<file path="config.mk">
export PLATFORM = asap7
export DESIGN_NAME = rotary_encoder_param_ctrl_flat
export DESIGN_NICKNAME = d
export VERILOG_FILES = /design/src/rtl/rotary_encoder_param_ctrl_if.sv /design/src/rtl/rotary_encoder_param_ctrl.sv /design/src/flat_wrapper.sv
export SDC_FILE = /design/constraint.sdc
export NUM_CORES = 1
export LEC_CHECK = 0
export BUFFER_PORTS_ARGS = -buffer_cell BUFx2_ASAP7_75t_R
export CORE_MARGIN = 2
export CORE_UTILIZATION = 58
export CORNER = TC
export CTS_BUF_LIST = BUFx2_ASAP7_75t_R BUFx4_ASAP7_75t_R BUFx8_ASAP7_75t_R
export DETAILED_ROUTE_END_ITERATION = 8
export GPL_ROUTABILITY_DRIVEN = 0
export PLACE_DENSITY = 0.83
export SLEW_MARGIN = 10
export SYNTH_ARGS = -nofsm -noshare
export SYNTH_HDL_FRONTEND = slang
export SYNTH_SLANG_ARGS = --single-unit
</file>
<file path="constraint.sdc">
# times in ps, capacitances in fF
create_clock -name clk -period 470 [get_ports clk]
set_clock_uncertainty 20 [all_clocks]
set_input_delay 117.5 -clock clk [delete_from_list [all_inputs] [get_ports clk]]
set_output_delay 117.5 -clock clk [all_outputs]
set_load 0.5 [all_outputs]
</file>
<file path="src/rtl/rotary_encoder_param_ctrl_if.sv">
// Signal bundle between the parameter controller, the rotary encoder
// instance and the host/application side. The controller uses the slave
// view; whatever drives the encoder inputs and the host port uses master.
interface rotary_encoder_param_ctrl_if #(
  parameter int COUNTER_BITS = 8,
  parameter int NUM_PARAMS   = 4
) ();

  localparam int IDX_BITS = $clog2(NUM_PARAMS);

  // Encoder side
  logic                             sw_n;
  logic [COUNTER_BITS-1:0]          counter_out;
  logic                             counter_init;
  logic [COUNTER_BITS-1:0]          counter_in;

  // Host write port
  logic                             host_wr;
  logic [IDX_BITS-1:0]              host_idx;
  logic [COUNTER_BITS-1:0]          host_data;

  // Application-facing status
  logic [IDX_BITS-1:0]              sel_idx;
  logic [NUM_PARAMS*COUNTER_BITS-1:0] params;
  logic                             param_changed;
  logic [IDX_BITS-1:0]              changed_idx;
  logic                             busy;

  modport master (
    output sw_n, counter_out, host_wr, host_idx, host_data,
    input  counter_init, counter_in, sel_idx, params,
           param_changed, changed_idx, busy
  );

  modport slave (
    input  sw_n, counter_out, host_wr, host_idx, host_data,
    output counter_init, counter_in, sel_idx, params,
           param_changed, changed_idx, busy
  );

endinterface

</file>
<file path="src/rtl/rotary_encoder_param_ctrl.sv">
// Multiplexes one rotary encoder counter across NUM_PARAMS parameter
// registers. A button press selects the next parameter, reloads the encoder
// from it, and from then on the encoder value is mirrored into that register.
// A host port may overwrite any register at any time.
module rotary_encoder_param_ctrl #(
  parameter int COUNTER_BITS = 8,
  parameter int NUM_PARAMS   = 4,
  parameter int INIT_VALUE   = 0,
  parameter int LOAD_SETTLE  = 2
) (
  input  logic clk,
  input  logic reset,
  rotary_encoder_param_ctrl_if.slave bus
);

  localparam int IDX_BITS = $clog2(NUM_PARAMS);
  localparam int CNT_BITS = (LOAD_SETTLE > 1) ? $clog2(LOAD_SETTLE) : 1;

  localparam logic [IDX_BITS-1:0]     LAST_IDX     = IDX_BITS'(NUM_PARAMS - 1);
  localparam logic [COUNTER_BITS-1:0] INIT_VAL     = COUNTER_BITS'(INIT_VALUE);
  localparam logic [CNT_BITS-1:0]     SETTLE_START = CNT_BITS'(LOAD_SETTLE - 1);

  typedef enum logic [1:0] {
    ST_LOAD,    // strobe counter_init, encoder takes counter_in
    ST_SETTLE,  // encoder output not yet trustworthy
    ST_TRACK    // mirror encoder output into the selected register
  } state_t;

  state_t                  state_q,  state_d;
  logic [CNT_BITS-1:0]     settle_q, settle_d;
  logic [IDX_BITS-1:0]     sel_q,    sel_d;
  logic [COUNTER_BITS-1:0] param_q [NUM_PARAMS];
  logic [COUNTER_BITS-1:0] param_d [NUM_PARAMS];
  logic                    sw_q;
  logic                    changed_q,     changed_d;
  logic [IDX_BITS-1:0]     changed_idx_q, changed_idx_d;

  logic press;
  logic host_valid;
  logic host_hit;
  logic host_change;
  logic mirror;

  // Falling edge of the debounced button; a held button yields one event.
  assign press = sw_q & ~bus.sw_n;

  // Host writes beyond NUM_PARAMS (non power-of-two counts) are ignored.
  assign host_valid  = bus.host_wr && (int'(bus.host_idx) < NUM_PARAMS);
  assign host_hit    = host_valid && (bus.host_idx == sel_q);
  assign host_change = host_valid && (param_q[bus.host_idx] != bus.host_data);

  // Mirror only in TRACK, never in a press cycle, and the host wins a
  // collision on the selected register.
  assign mirror = (state_q == ST_TRACK) && !press && !host_hit &&
                  (bus.counter_out != param_q[sel_q]);

  // Next-state, register updates and change reporting.
  always_comb begin
    // NOTE: every signal written here gets a default first so no path leaves
    // it unassigned, which would otherwise infer a latch.
    state_d       = state_q;
    settle_d      = settle_q;
    sel_d         = sel_q;
    param_d       = param_q;
    changed_d     = 1'b0;
    changed_idx_d = changed_idx_q;

    if (host_valid) begin
      param_d[bus.host_idx] = bus.host_data;
    end
    if (mirror) begin
      param_d[sel_q] = bus.counter_out;
    end

    // The selected-register mirror takes the change flag if both land.
    if (mirror) begin
      changed_d     = 1'b1;
      changed_idx_d = sel_q;
    end else if (host_change) begin
      changed_d     = 1'b1;
      changed_idx_d = bus.host_idx;
    end

    unique case (state_q)
      ST_LOAD: begin
        state_d  = ST_SETTLE;
        settle_d = SETTLE_START;
      end
      ST_SETTLE: begin
        if (settle_q == '0) begin
          state_d = ST_TRACK;
        end else begin
          settle_d = settle_q - 1'b1;
        end
      end
      ST_TRACK: begin
        if (press) begin
          sel_d   = (sel_q == LAST_IDX) ? '0 : sel_q + 1'b1;
          state_d = ST_LOAD;
        end
      end
      default: state_d = ST_LOAD;
    endcase

    // A host write to the selected register forces the encoder to reload.
    if (host_hit) begin
      state_d = ST_LOAD;
    end
  end

  // State and register file, synchronous active-high reset.
  always_ff @(posedge clk) begin
    // NOTE: sequential state uses non-blocking assignments so every register
    // samples its pre-edge inputs regardless of statement order.
    if (reset) begin
      state_q       <= ST_LOAD;
      settle_q      <= '0;
      sel_q         <= '0;
      sw_q          <= 1'b1;
      changed_q     <= 1'b0;
      changed_idx_q <= '0;
      // NOTE: the parameter array is a small register file with a defined
      // power-up value, so it is reset explicitly rather than left as RAM.
      for (int k = 0; k < NUM_PARAMS; k++) begin
        param_q[k] <= INIT_VAL;
      end
    end else begin
      state_q       <= state_d;
      settle_q      <= settle_d;
      sel_q         <= sel_d;
      sw_q          <= bus.sw_n;
      changed_q     <= changed_d;
      changed_idx_q <= changed_idx_d;
      param_q       <= param_d;
    end
  end

  // Flatten the register file onto the params bus.
  always_comb begin
    bus.params = '0;
    for (int k = 0; k < NUM_PARAMS; k++) begin
      bus.params[k*COUNTER_BITS +: COUNTER_BITS] = param_q[k];
    end
  end

  // The load strobe is suppressed while reset is held so it only fires in
  // the first LOAD cycle after release.
  assign bus.counter_init  = (state_q == ST_LOAD) && !reset;
  assign bus.busy          = (state_q != ST_TRACK);
  assign bus.counter_in    = param_q[sel_q];
  assign bus.sel_idx       = sel_q;
  assign bus.param_changed = changed_q;
  assign bus.changed_idx   = changed_idx_q;

endmodule

</file>
<file path="src/flat_wrapper.sv">
// flat-port wrapper written by rule: the top's interface ports become plain ports
module rotary_encoder_param_ctrl_flat 
#(
  parameter int COUNTER_BITS = 8,
  parameter int NUM_PARAMS   = 4,
  parameter int INIT_VALUE   = 0,
  parameter int LOAD_SETTLE  = 2
)
  (clk, reset, bus_sw_n, bus_counter_out, bus_host_wr, bus_host_idx, bus_host_data, bus_counter_init, bus_counter_in, bus_sel_idx, bus_params, bus_param_changed, bus_changed_idx, bus_busy);
  rotary_encoder_param_ctrl_if #(.COUNTER_BITS(COUNTER_BITS), .NUM_PARAMS(NUM_PARAMS)) bus_i ();
  input  logic clk;
  input  logic reset;
  input wire logic [$bits(bus_i.sw_n)-1:0] bus_sw_n;
  input wire logic [$bits(bus_i.counter_out)-1:0] bus_counter_out;
  input wire logic [$bits(bus_i.host_wr)-1:0] bus_host_wr;
  input wire logic [$bits(bus_i.host_idx)-1:0] bus_host_idx;
  input wire logic [$bits(bus_i.host_data)-1:0] bus_host_data;
  output wire logic [$bits(bus_i.counter_init)-1:0] bus_counter_init;
  output wire logic [$bits(bus_i.counter_in)-1:0] bus_counter_in;
  output wire logic [$bits(bus_i.sel_idx)-1:0] bus_sel_idx;
  output wire logic [$bits(bus_i.params)-1:0] bus_params;
  output wire logic [$bits(bus_i.param_changed)-1:0] bus_param_changed;
  output wire logic [$bits(bus_i.changed_idx)-1:0] bus_changed_idx;
  output wire logic [$bits(bus_i.busy)-1:0] bus_busy;
  assign bus_i.sw_n = bus_sw_n;
  assign bus_i.counter_out = bus_counter_out;
  assign bus_i.host_wr = bus_host_wr;
  assign bus_i.host_idx = bus_host_idx;
  assign bus_i.host_data = bus_host_data;
  assign bus_counter_init = bus_i.counter_init;
  assign bus_counter_in = bus_i.counter_in;
  assign bus_sel_idx = bus_i.sel_idx;
  assign bus_params = bus_i.params;
  assign bus_param_changed = bus_i.param_changed;
  assign bus_changed_idx = bus_i.changed_idx;
  assign bus_busy = bus_i.busy;
  rotary_encoder_param_ctrl #(.COUNTER_BITS(COUNTER_BITS), .NUM_PARAMS(NUM_PARAMS), .INIT_VALUE(INIT_VALUE), .LOAD_SETTLE(LOAD_SETTLE)) u_core (.clk(clk), .reset(reset), .bus(bus_i));
endmodule
</file>
==> flow_summary.toml, run 1 <==
[floorplan]
io_pins = 69
dieArea_sq_um = 175
core_sq_um = 81.3
start_util_pct = 60.6
rows = 33
die_h_um = 13.2
die_w_um = 13.2

[power]
p_sw_uw = 80.5
pwr-share-seq_pct = 47.4
power.density_nw_per_um2 = 4590
power_uw = 246
irDropWorstVdd_mv = 1.26
p_int_uw = 166
p_leak_nw = 49.9
clock_power_share_pct = 20.1
power_switching_share_pct = 32.7
p_comb_share_pct = 32.5

[sta]
min_period_over_period_pct = 91.1
finalHoldViolations = 0
worst_pin_slew_ps = 150
slew_viol_final = 0
fin_hold_ws_ps = 32.4
fmax_ghz = 2.34
rsz0062_at_grt = "no"
final.setup.tns_ps = 0
setup_viol = 0
slew_headroom_pct = 53.2
period_needed_ps = 428

[cts]
clockBufferDepth = 2
h-tree-depth = 2
cts_tree = "built"
clkTransAtPathRegs_ps = 40
cts_hold_buf = 0
cts_resized = 0
cts_sinks = 41
cts_root_buf = "BUFx2"
clock_latency_ps = 56
cts-buffers-inserted = 5
cts_setup_buffers = 0

[routing]
dr.pass1.iters = 4
vias = 3904
routed_wl_um = 1160
wl_m4_um = 145
drt_iter0_markers = 85
viasPerCell = 7.14
m3_length_um = 583
routed.top_layer = "M5"
wl_per_cell_um = 2.12
drc_errors = 0
wl_m2_um = 399
antenna_left = 0

[final_layout]
nNetsFinal = 502
final_util_pct = 65.9
seqCellArea_sq_um = 12.0
fillCellCount = 493
diodes = 0
final_common_cell = "BUFx2"
area_growth_pct = 8.85
multi_input_area_sq_um = 30.6
drive_above_1_share_pct = 42.4
final_cell_mix = "73 x BUFx2, 72 x NAND2x1, 49 x OA211x2"

[flow_run]
drv_cap = 0

[yosys]
syn_nets = 454
synth.distinct_cells = 30
ys_seq_area_share_pct = 24.3
ys_async_sr_fraction_pct = 0
syn_area_sq_um = 49.3
postSynthCellCount = 432
ys_warn_count = 1
synth.avg_cell_area_sq_um = 0.114
synthFlopType = "DFFHQNx1"
synth-seq-cells = 41

[global_route]
track_usage_pct = 7.84
globalRoute.totalOverflow = 0
grt_pass1_wl_um = 1820
first_global_vias = 3582
grt_start_max_net_pins = 38

[setup_path]
path_class = "flop to flop"
worstPathArrival_ps = 456
crit_fanout = 33
start_kind = "flop"
cp.required_ps = 498
setup.worst_path.end_class = "flop"

[worst_hold_path]
hold_path_class = "flop to flop"

[place]
port_buffers = 68
dpl.hpwl_um = 923

[outcome]
status = "finished clean"
[logic make-up (layout without fill, tap and decap cells)]
group	Yosys count	after routing	share of synthesized area (%)
buffers and inverters	92	141	13.6
DFF	41	41	24.3
AOI/OAI and AO/OA	122	122	26.3
and+or+nand+nor	162	162	31.0
xor gates and xnor gates	15	15	4.91
[per-layer routing]
| metal | global-route usage, % | vias up |
|---|---|---|
| M2 | 16.2 | 2078 |
| M1 | - | 1528 |
| M7 | 0 | - |
| M5 | 1.65 | 0 |
| M3 | 16.8 | 266 |
| M4 | 3.16 | 32 |
| M6 | 0 | 0 |
[synthesized netlist by cell type (5+ instances only)]
master / number / area (sq um)
AND2x2: 10 / 0.875
AND3x1: 16 / 1.40
AO21x1: 35 / 3.06
AO21x2: 6 / 0.612
BUFx12f: 5 / 1.31
BUFx2: 30 / 2.19
BUFx6f: 6 / 0.875
DFFHQNx1: 41 / 12.0
INVx1: 48 / 2.10
NAND2x1: 72 / 6.30
NOR2x1: 29 / 2.54
NOR3x1: 10 / 1.60
OA211x2: 49 / 5.72
OA21x2: 26 / 2.65
OR3x1: 11 / 0.962
OR4x1: 6 / 0.612
XNOR2x2: 10 / 1.60
[path summary, 6_finish.rpt]
path | startpoint | end | slack (ps) | cells after the start
max reg2reg | u_core.bus.sel_idx[1]$_SDFFE_PP0P_ | u_core.bus.params[13]$_SDFF_PP0_ | 42 | 9
max | u_core.bus.sel_idx[1]$_SDFFE_PP0P_ | u_core.bus.params[13]$_SDFF_PP0_ | 42 | 9
min | u_core.settle_q$_SDFFE_PP0P_ | u_core.state_q[0]$_SDFFE_PP0P_ | 32 | 1
min reg2reg | u_core.settle_q$_SDFFE_PP0P_ | u_core.state_q[0]$_SDFFE_PP0P_ | 32 | 1
[sequential cells by signal, summed over array words and instances (netlist names)]
| name | cells |
|---|---|
| u_core.settle_q | 1 |
| u_core.bus.params | 32 |
| u_core.state_q | 2 |
| u_core.bus.sel_idx | 2 |
| u_core.bus.changed_idx | 2 |
| u_core.sw_q | 1 |
| u_core.bus.param_changed | 1 |
[stage by stage]
stage	instances	area, sq um	setup WS [ps]
global route	547	53.6	30.9
CTS	547	53.6	47.8
global placement	539	53.1	33.9
floorplan	432	49.3	66.7
detailed placement	539	53.1	30.6
finish	547	53.6	41.8
[final cells by class]
type | instances | share of cell area (%)
Timing Repair Buffer | 83 | 11.8
Clock buffer | 5 | 0.680
Clock inverter | 3 | 0.381
Multi-Input combinational cell | 299 | 57.1
Tap cell | 66 | 3.59
Sequential cell | 41 | 22.3
Inverter | 50 | 4.16
[power groups by stage]
stage | Clock, mW | Combinational (mW) | Sequential [mW]
floorplan | 0 | 0.0635 | 0.120
global placement | 0 | 0.0788 | 0.121
detailed placement | 0 | 0.0799 | 0.121
CTS | 0.0495 | 0.0803 | 0.117
global route | 0.0523 | 0.0842 | 0.117
finish | 0.0495 | 0.0801 | 0.117
[worst max-delay path, cell delays in order (launching register included)]
cell      delay, ps
DFFHQNx1         61
BUFx6f           36
NAND2x1          13
OA211x2          37
AO21x2           28
XNOR2x2          30
AND4x2           45
AO21x1           74
BUFx3            38
OA211x2          25
Note: power is estimated with default switching activity, not from simulation.
==> run 2: changes to the inputs <==
Settings changed: ABC_AREA from default to 1, CORE_UTILIZATION 58 to 60, CTS_CLUSTER_SIZE from default to 40, PLACE_DENSITY 0.83 to 0.84.
==> run 2 against run 1 <==
- final cell count grew 31%
- maximum frequency down 1.8%
- count of clock-buffer cells in the layout is 1 higher
- critical path depth decreased by 5
- sequential cell count unchanged
- non-clock buffer count decreased by 1
- routed wire length increased by 28%
- via count increased by 27%
- core utilization up 1.2 points
- die area is 17% higher
- critical path type is now flop to output pin
- critical endpoint is now bus_counter_in[0]
==> flow_summary.toml, run 2 <==
[yosys]
synth.distinct_cells = 31
synthTopCellsByCount = "117 x NOR2x1, 77 x INVx1, 64 x NAND2x1, 51 x AO21x1, 45 x OAI21x1"
yosys-top-cells-area = "DFFHQNx1 19%, NOR2x1 16%, NAND2x1 8.8%"
synth.avg_cell_area_sq_um = 0.107
postSynthCellCount = 590
syn_nets = 612
ys_async_sr_fraction_pct = 0
synth_top_area_share_pct = 18.9
syn_area_sq_um = 63.3
yosysMostFrequentCell = "NOR2x1"
synth-seq-cells = 41
synthFlopType = "DFFHQNx1"
synth_largest_area_cell = "DFFHQNx1"
ys_seq_area_share_pct = 18.9
ys_warn_count = 1

[setup_path]
worstPathArrival_ps = 299
start_kind = "flop"
r2r_end = "u_core.bus.changed_idx[1]$_SDFFE_PP0P_"
crit_end = "bus_counter_in[0]"
path_class = "flop to output pin"
reg2reg_from = "u_core.bus.sel_idx[1]$_SDFFE_PP0P_"
reg2reg_slack_ps = 41
cp.required_ps = 333
crit_start = "u_core.bus.sel_idx[1]$_SDFFE_PP0P_"
setup.worst_path.end_class = "output pin"
crit_fanout = 17
reg2reg_depth = 11

[place]
port_buffers = 68
dpl.hpwl_um = 1180
preCtsSetupSlack_ps = 37.4

[final_layout]
largest_reg_flops = 32
nNetsFinal = 661
seqCellArea_sq_um = 12.0
final_util_pct = 67.2
drive_above_1_share_pct = 22.2
diodes = 0
final_common_cell = "NOR2x1"
fillCellCount = 580
final_cell_mix = "117 x NOR2x1, 77 x INVx1, 74 x BUFx2"
multi_input_area_sq_um = 43.7
area_growth_pct = 8.20

[floorplan]
start_util_pct = 62.1
io_pins = 69
core_sq_um = 102
die_w_um = 14.3
rows = 37
dieArea_sq_um = 204
die_h_um = 14.3

[outcome]
status = "finished clean"

[power]
p_int_uw = 164
p_sw_uw = 99.0
pwr-share-seq_pct = 44.3
irDropWorstVdd_mv = 1.54
p_comb_share_pct = 35.6
power_switching_share_pct = 37.6
power_uw = 263
clock_power_share_pct = 20.1
p_leak_nw = 61.8
power.density_nw_per_um2 = 3850

[cts]
clockBufferDepth = 2
h-tree-depth = 2
cts-buffers-inserted = 5
clock_latency_ps = 59
cts_sinks = 41
cts_root_buf = "BUFx2"
clkTransAtPathRegs_ps = 44
cts_tree = "built"
cts_setup_buffers = 0

[routing]
vias = 4953
drt_iter0_markers = 79
viasPerCell = 6.94
dr.pass1.iters = 3
drc_errors = 0
wl_per_cell_um = 2.08
antenna_left = 0
routed_wl_um = 1490

[global_route]
grt_pass1_wl_um = 2380
grt_start_max_net_pins = 33
first_global_vias = 4700
track_usage_pct = 8.82
globalRoute.totalOverflow = 0

[sta]
finalHoldViolations = 0
final.setup.tns_ps = 0
rsz0062_at_grt = "no"
setup_viol = 0
worst_pin_slew_ps = 150
slew_viol_final = 0
setup_slack_ps = 33.9
fmax_ghz = 2.29
fin_hold_ws_ps = 52.7
period_needed_ps = 436
slew_headroom_pct = 53.3
min_period_over_period_pct = 92.8

[worst_hold_path]
hold_path_class = "flop to flop"

[flow_run]
drv_cap = 0
[run 2: power groups by stage]
stage,Clock (mW),Combinational (mW),Sequential [mW]
after CTS,0.0525,0.0942,0.117
after global routing,0.0559,0.0987,0.117
final,0.0529,0.0939,0.117
after detailed placement,0,0.0939,0.121
after global placement,0,0.0925,0.121
after floorplan,0,0.0780,0.120
[run 2: timing repair]
item,CTS,global route
resized for setup,0,1
hold buffers,0,0
endpoints found under the setup margin,0,1
[run 2: metal layers]
metal  vias to the layer above  wire, um  track usage (%)
M7                           -         0                0
M6                           0         0                0
M5                           0        36             1.99
M4                          43       180             2.92
M3                         323       767             18.8
M2                        2630       501             18.8
M1                        1957         -                -
[run 2: layout make-up]
type / count / share of cell area (%)
Multi-Input combinational cell: 429 / 63.8
Clock inverter: 2 / 0.256
Tap cell: 74 / 3.15
Sequential cell: 41 / 17.5
Clock buffer: 6 / 0.639
Timing Repair Buffer: 82 / 9.28
Inverter: 80 / 5.34
[run 2: per-stage QoR]
step	cell area [sq um]	std cells
floorplan	63.3	590
global placement	67.8	706
detailed placement	67.8	706
CTS	68.5	714
global route	68.5	714
finish	68.5	714
[run 2: how the worst min path moves through the flow]
stage / from / endpoint / cells past startpoint
detailed placement: u_core.settle_q$_SDFFE_PP0P_ / u_core.settle_q$_SDFFE_PP0P_ / 2
global placement: u_core.settle_q$_SDFFE_PP0P_ / u_core.settle_q$_SDFFE_PP0P_ / 2
floorplan: u_core.settle_q$_SDFFE_PP0P_ / u_core.settle_q$_SDFFE_PP0P_ / 2
CTS: bus_sw_n / u_core.sw_q$_SDFF_PP1_ / 3
global route: bus_sw_n / u_core.sw_q$_SDFF_PP1_ / 3
finish: u_core.settle_q$_SDFFE_PP0P_ / u_core.settle_q$_SDFFE_PP0P_ / 2
[run 2: critical path: stages (launching register included)]
cell and delay, ps:
DFFHQNx2 100, INVx4 48, OAI21x1 35, NAND2x1 24, BUFx2 22
[run 2: kinds of logic after synthesis]
kind of cell           synth area share, %
AO/OA/AOI/OAI                         25.4
XOR/XNOR                              3.59
flip-flops                            18.9
buffers and inverters                 12.1
AND/OR/NAND/NOR                       40.1
==> run 3: changes to the inputs <==
Settings changed: CORE_UTILIZATION 60 to 55, PLACE_DENSITY 0.84 to 0.78.
==> run 3 against run 2 <==
- cell area stayed put
- power is 3.3% higher
- sequential share of layout area about the same
- routed wire length fell by 0.81%
- count of clock-buffer cells in the layout down 1
- setup slack improved by 13 ps
- global-route usage down 0.50 points
- highest routed layer unchanged
- non-clock buffer count fell by 3
- core utilization shrank 6.0 points
- clock power is 17% higher
==> flow_summary.toml, run 3 (synthesis gave the netlist of run 2 again) <==
[worst_hold_path]
hold_path_class = "flop to flop"

[global_route]
globalRoute.totalOverflow = 0
first_global_vias = 4745
grt_pass1_wl_um = 2340
grt_start_max_net_pins = 33
track_usage_pct = 8.31

[floorplan]
die_h_um = 14.7
dieArea_sq_um = 217
die_w_um = 14.7
start_util_pct = 56.5
rows = 39
core_sq_um = 112
io_pins = 69

[sta]
slew_viol_final = 0
worst_pin_slew_ps = 153
fin_hold_ws_ps = 53.3
setup_viol = 0
finalHoldViolations = 0
final.setup.tns_ps = 0
min_period_over_period_pct = 89.9
slew_headroom_pct = 52.2
rsz0062_at_grt = "no"
fmax_ghz = 2.37
period_needed_ps = 423

[cts]
cts_resized = 0
cts_hold_buf = 0
cts_setup_buffers = 0
cts_root_buf = "BUFx4"
cts_sinks = 41
cts-buffers-inserted = 5
cts_tree = "built"
clock_latency_ps = 60
clkTransAtPathRegs_ps = 28
h-tree-depth = 2
clockBufferDepth = 2

[routing]
drt_iter0_markers = 93
wl_per_cell_um = 2.06
routed_wl_um = 1470
dr.pass1.iters = 3
antenna_left = 0
drc_errors = 0
vias = 4910
viasPerCell = 6.87

[final_layout]
drive_above_1_share_pct = 21.7
final_cell_mix = "117 x NOR2x1, 77 x INVx1, 68 x BUFx2"
nNetsFinal = 658
area_growth_pct = 8.20
fillCellCount = 632
final_common_cell = "NOR2x1"
diodes = 0
largest_reg_flops = 32
multi_input_area_sq_um = 43.7
seqCellArea_sq_um = 12.0

[power]
p_comb_share_pct = 34.4
p_int_uw = 172
clock_power_share_pct = 22.7
power_switching_share_pct = 36.8
p_sw_uw = 100
power.density_nw_per_um2 = 3970
pwr-share-seq_pct = 43.0
p_leak_nw = 61.6
irDropWorstVdd_mv = 1.98

[setup_path]
path_class = "flop to output pin"
cp.required_ps = 333
start_kind = "flop"
worstPathArrival_ps = 285
reg2reg_slack_ps = 50
crit_fanout = 30
setup.worst_path.end_class = "output pin"

[flow_run]
drv_cap = 0

[place]
port_buffers = 68
dpl.hpwl_um = 1150

[outcome]
status = "finished clean"
-- run 3: changes by cell type in the layout (fill, tap and decap cells not counted), sizes merged --
cell  delta
BUF      -4
INV      +1
-- run 3: stage by stage --
stage | area (sq um) | power, mW | std cells | util [%] | worst slack [ps]
floorplan | 63.3 | 0.198 | 590 | - | 52.3
global placement | 67.7 | 0.214 | 707 | 60.4 | 33.7
detailed placement | 67.7 | 0.215 | 707 | 60.4 | 28.0
CTS | 68.5 | 0.273 | 715 | 61.1 | 49.5
global route | 68.5 | 0.281 | 715 | 61.1 | 34.8
finish | 68.5 | 0.272 | 715 | 61.1 | 47.3
-- run 3: worst max-delay path, cell delays in order (launching register included) --
cell and delay (ps):
DFFHQNx2 83, BUFx10 44, NOR2x1 23, OAI21x1 22, NAND2x1 24, BUFx2 22
-- run 3: layout make-up --
| class | instances | area share [%] |
|---|---|---|
| multi-input cells | 429 | 63.8 |
| flip-flops and latches | 41 | 17.5 |
| repair buffers | 79 | 8.90 |
| inverters | 80 | 5.34 |
| well taps | 78 | 3.32 |
| clock buffers | 5 | 0.745 |
| clock inverters | 3 | 0.383 |
-- run 3: worst paths after layout --
| check | cells past startpoint | startpoint | endpoint |
|---|---|---|---|
| worst max-delay path | 5 | u_core.bus.sel_idx[0]$_SDFFE_PP0P_ | bus_counter_in[0] |
| worst max register to register | 12 | u_core.bus.sel_idx[0]$_SDFFE_PP0P_ | u_core.bus.changed_idx[1]$_SDFFE_PP0P_ |
| worst min register to register | 2 | u_core.settle_q$_SDFFE_PP0P_ | u_core.settle_q$_SDFFE_PP0P_ |
| worst min-delay path | 2 | u_core.settle_q$_SDFFE_PP0P_ | u_core.settle_q$_SDFFE_PP0P_ |
-- run 3: routing by layer --
| metal | global-route usage [%] | up-vias | wire length, um |
|---|---|---|---|
| M1 | - | 1951 | - |
| M2 | 17.9 | 2598 | 507 |
| M3 | 17.7 | 321 | 738 |
| M4 | 2.46 | 40 | 175 |
| M5 | 2.03 | 0 | 52 |
| M6 | 0 | 0 | 0 |
| M7 | 0 | - | 0 |
-- run 3: power groups by stage --
| stage | Sequential, mW | Combinational (mW) | Clock (mW) |
|---|---|---|---|
| 3_3_place_gp | 0.121 | 0.0922 | 0 |
| 5_1_grt | 0.117 | 0.0984 | 0.0653 |
| 6_report | 0.117 | 0.0934 | 0.0617 |
| 2_1_floorplan | 0.120 | 0.0780 | 0 |
| 4_1_cts | 0.117 | 0.0938 | 0.0624 |
| 3_5_place_dp | 0.121 | 0.0935 | 0 |
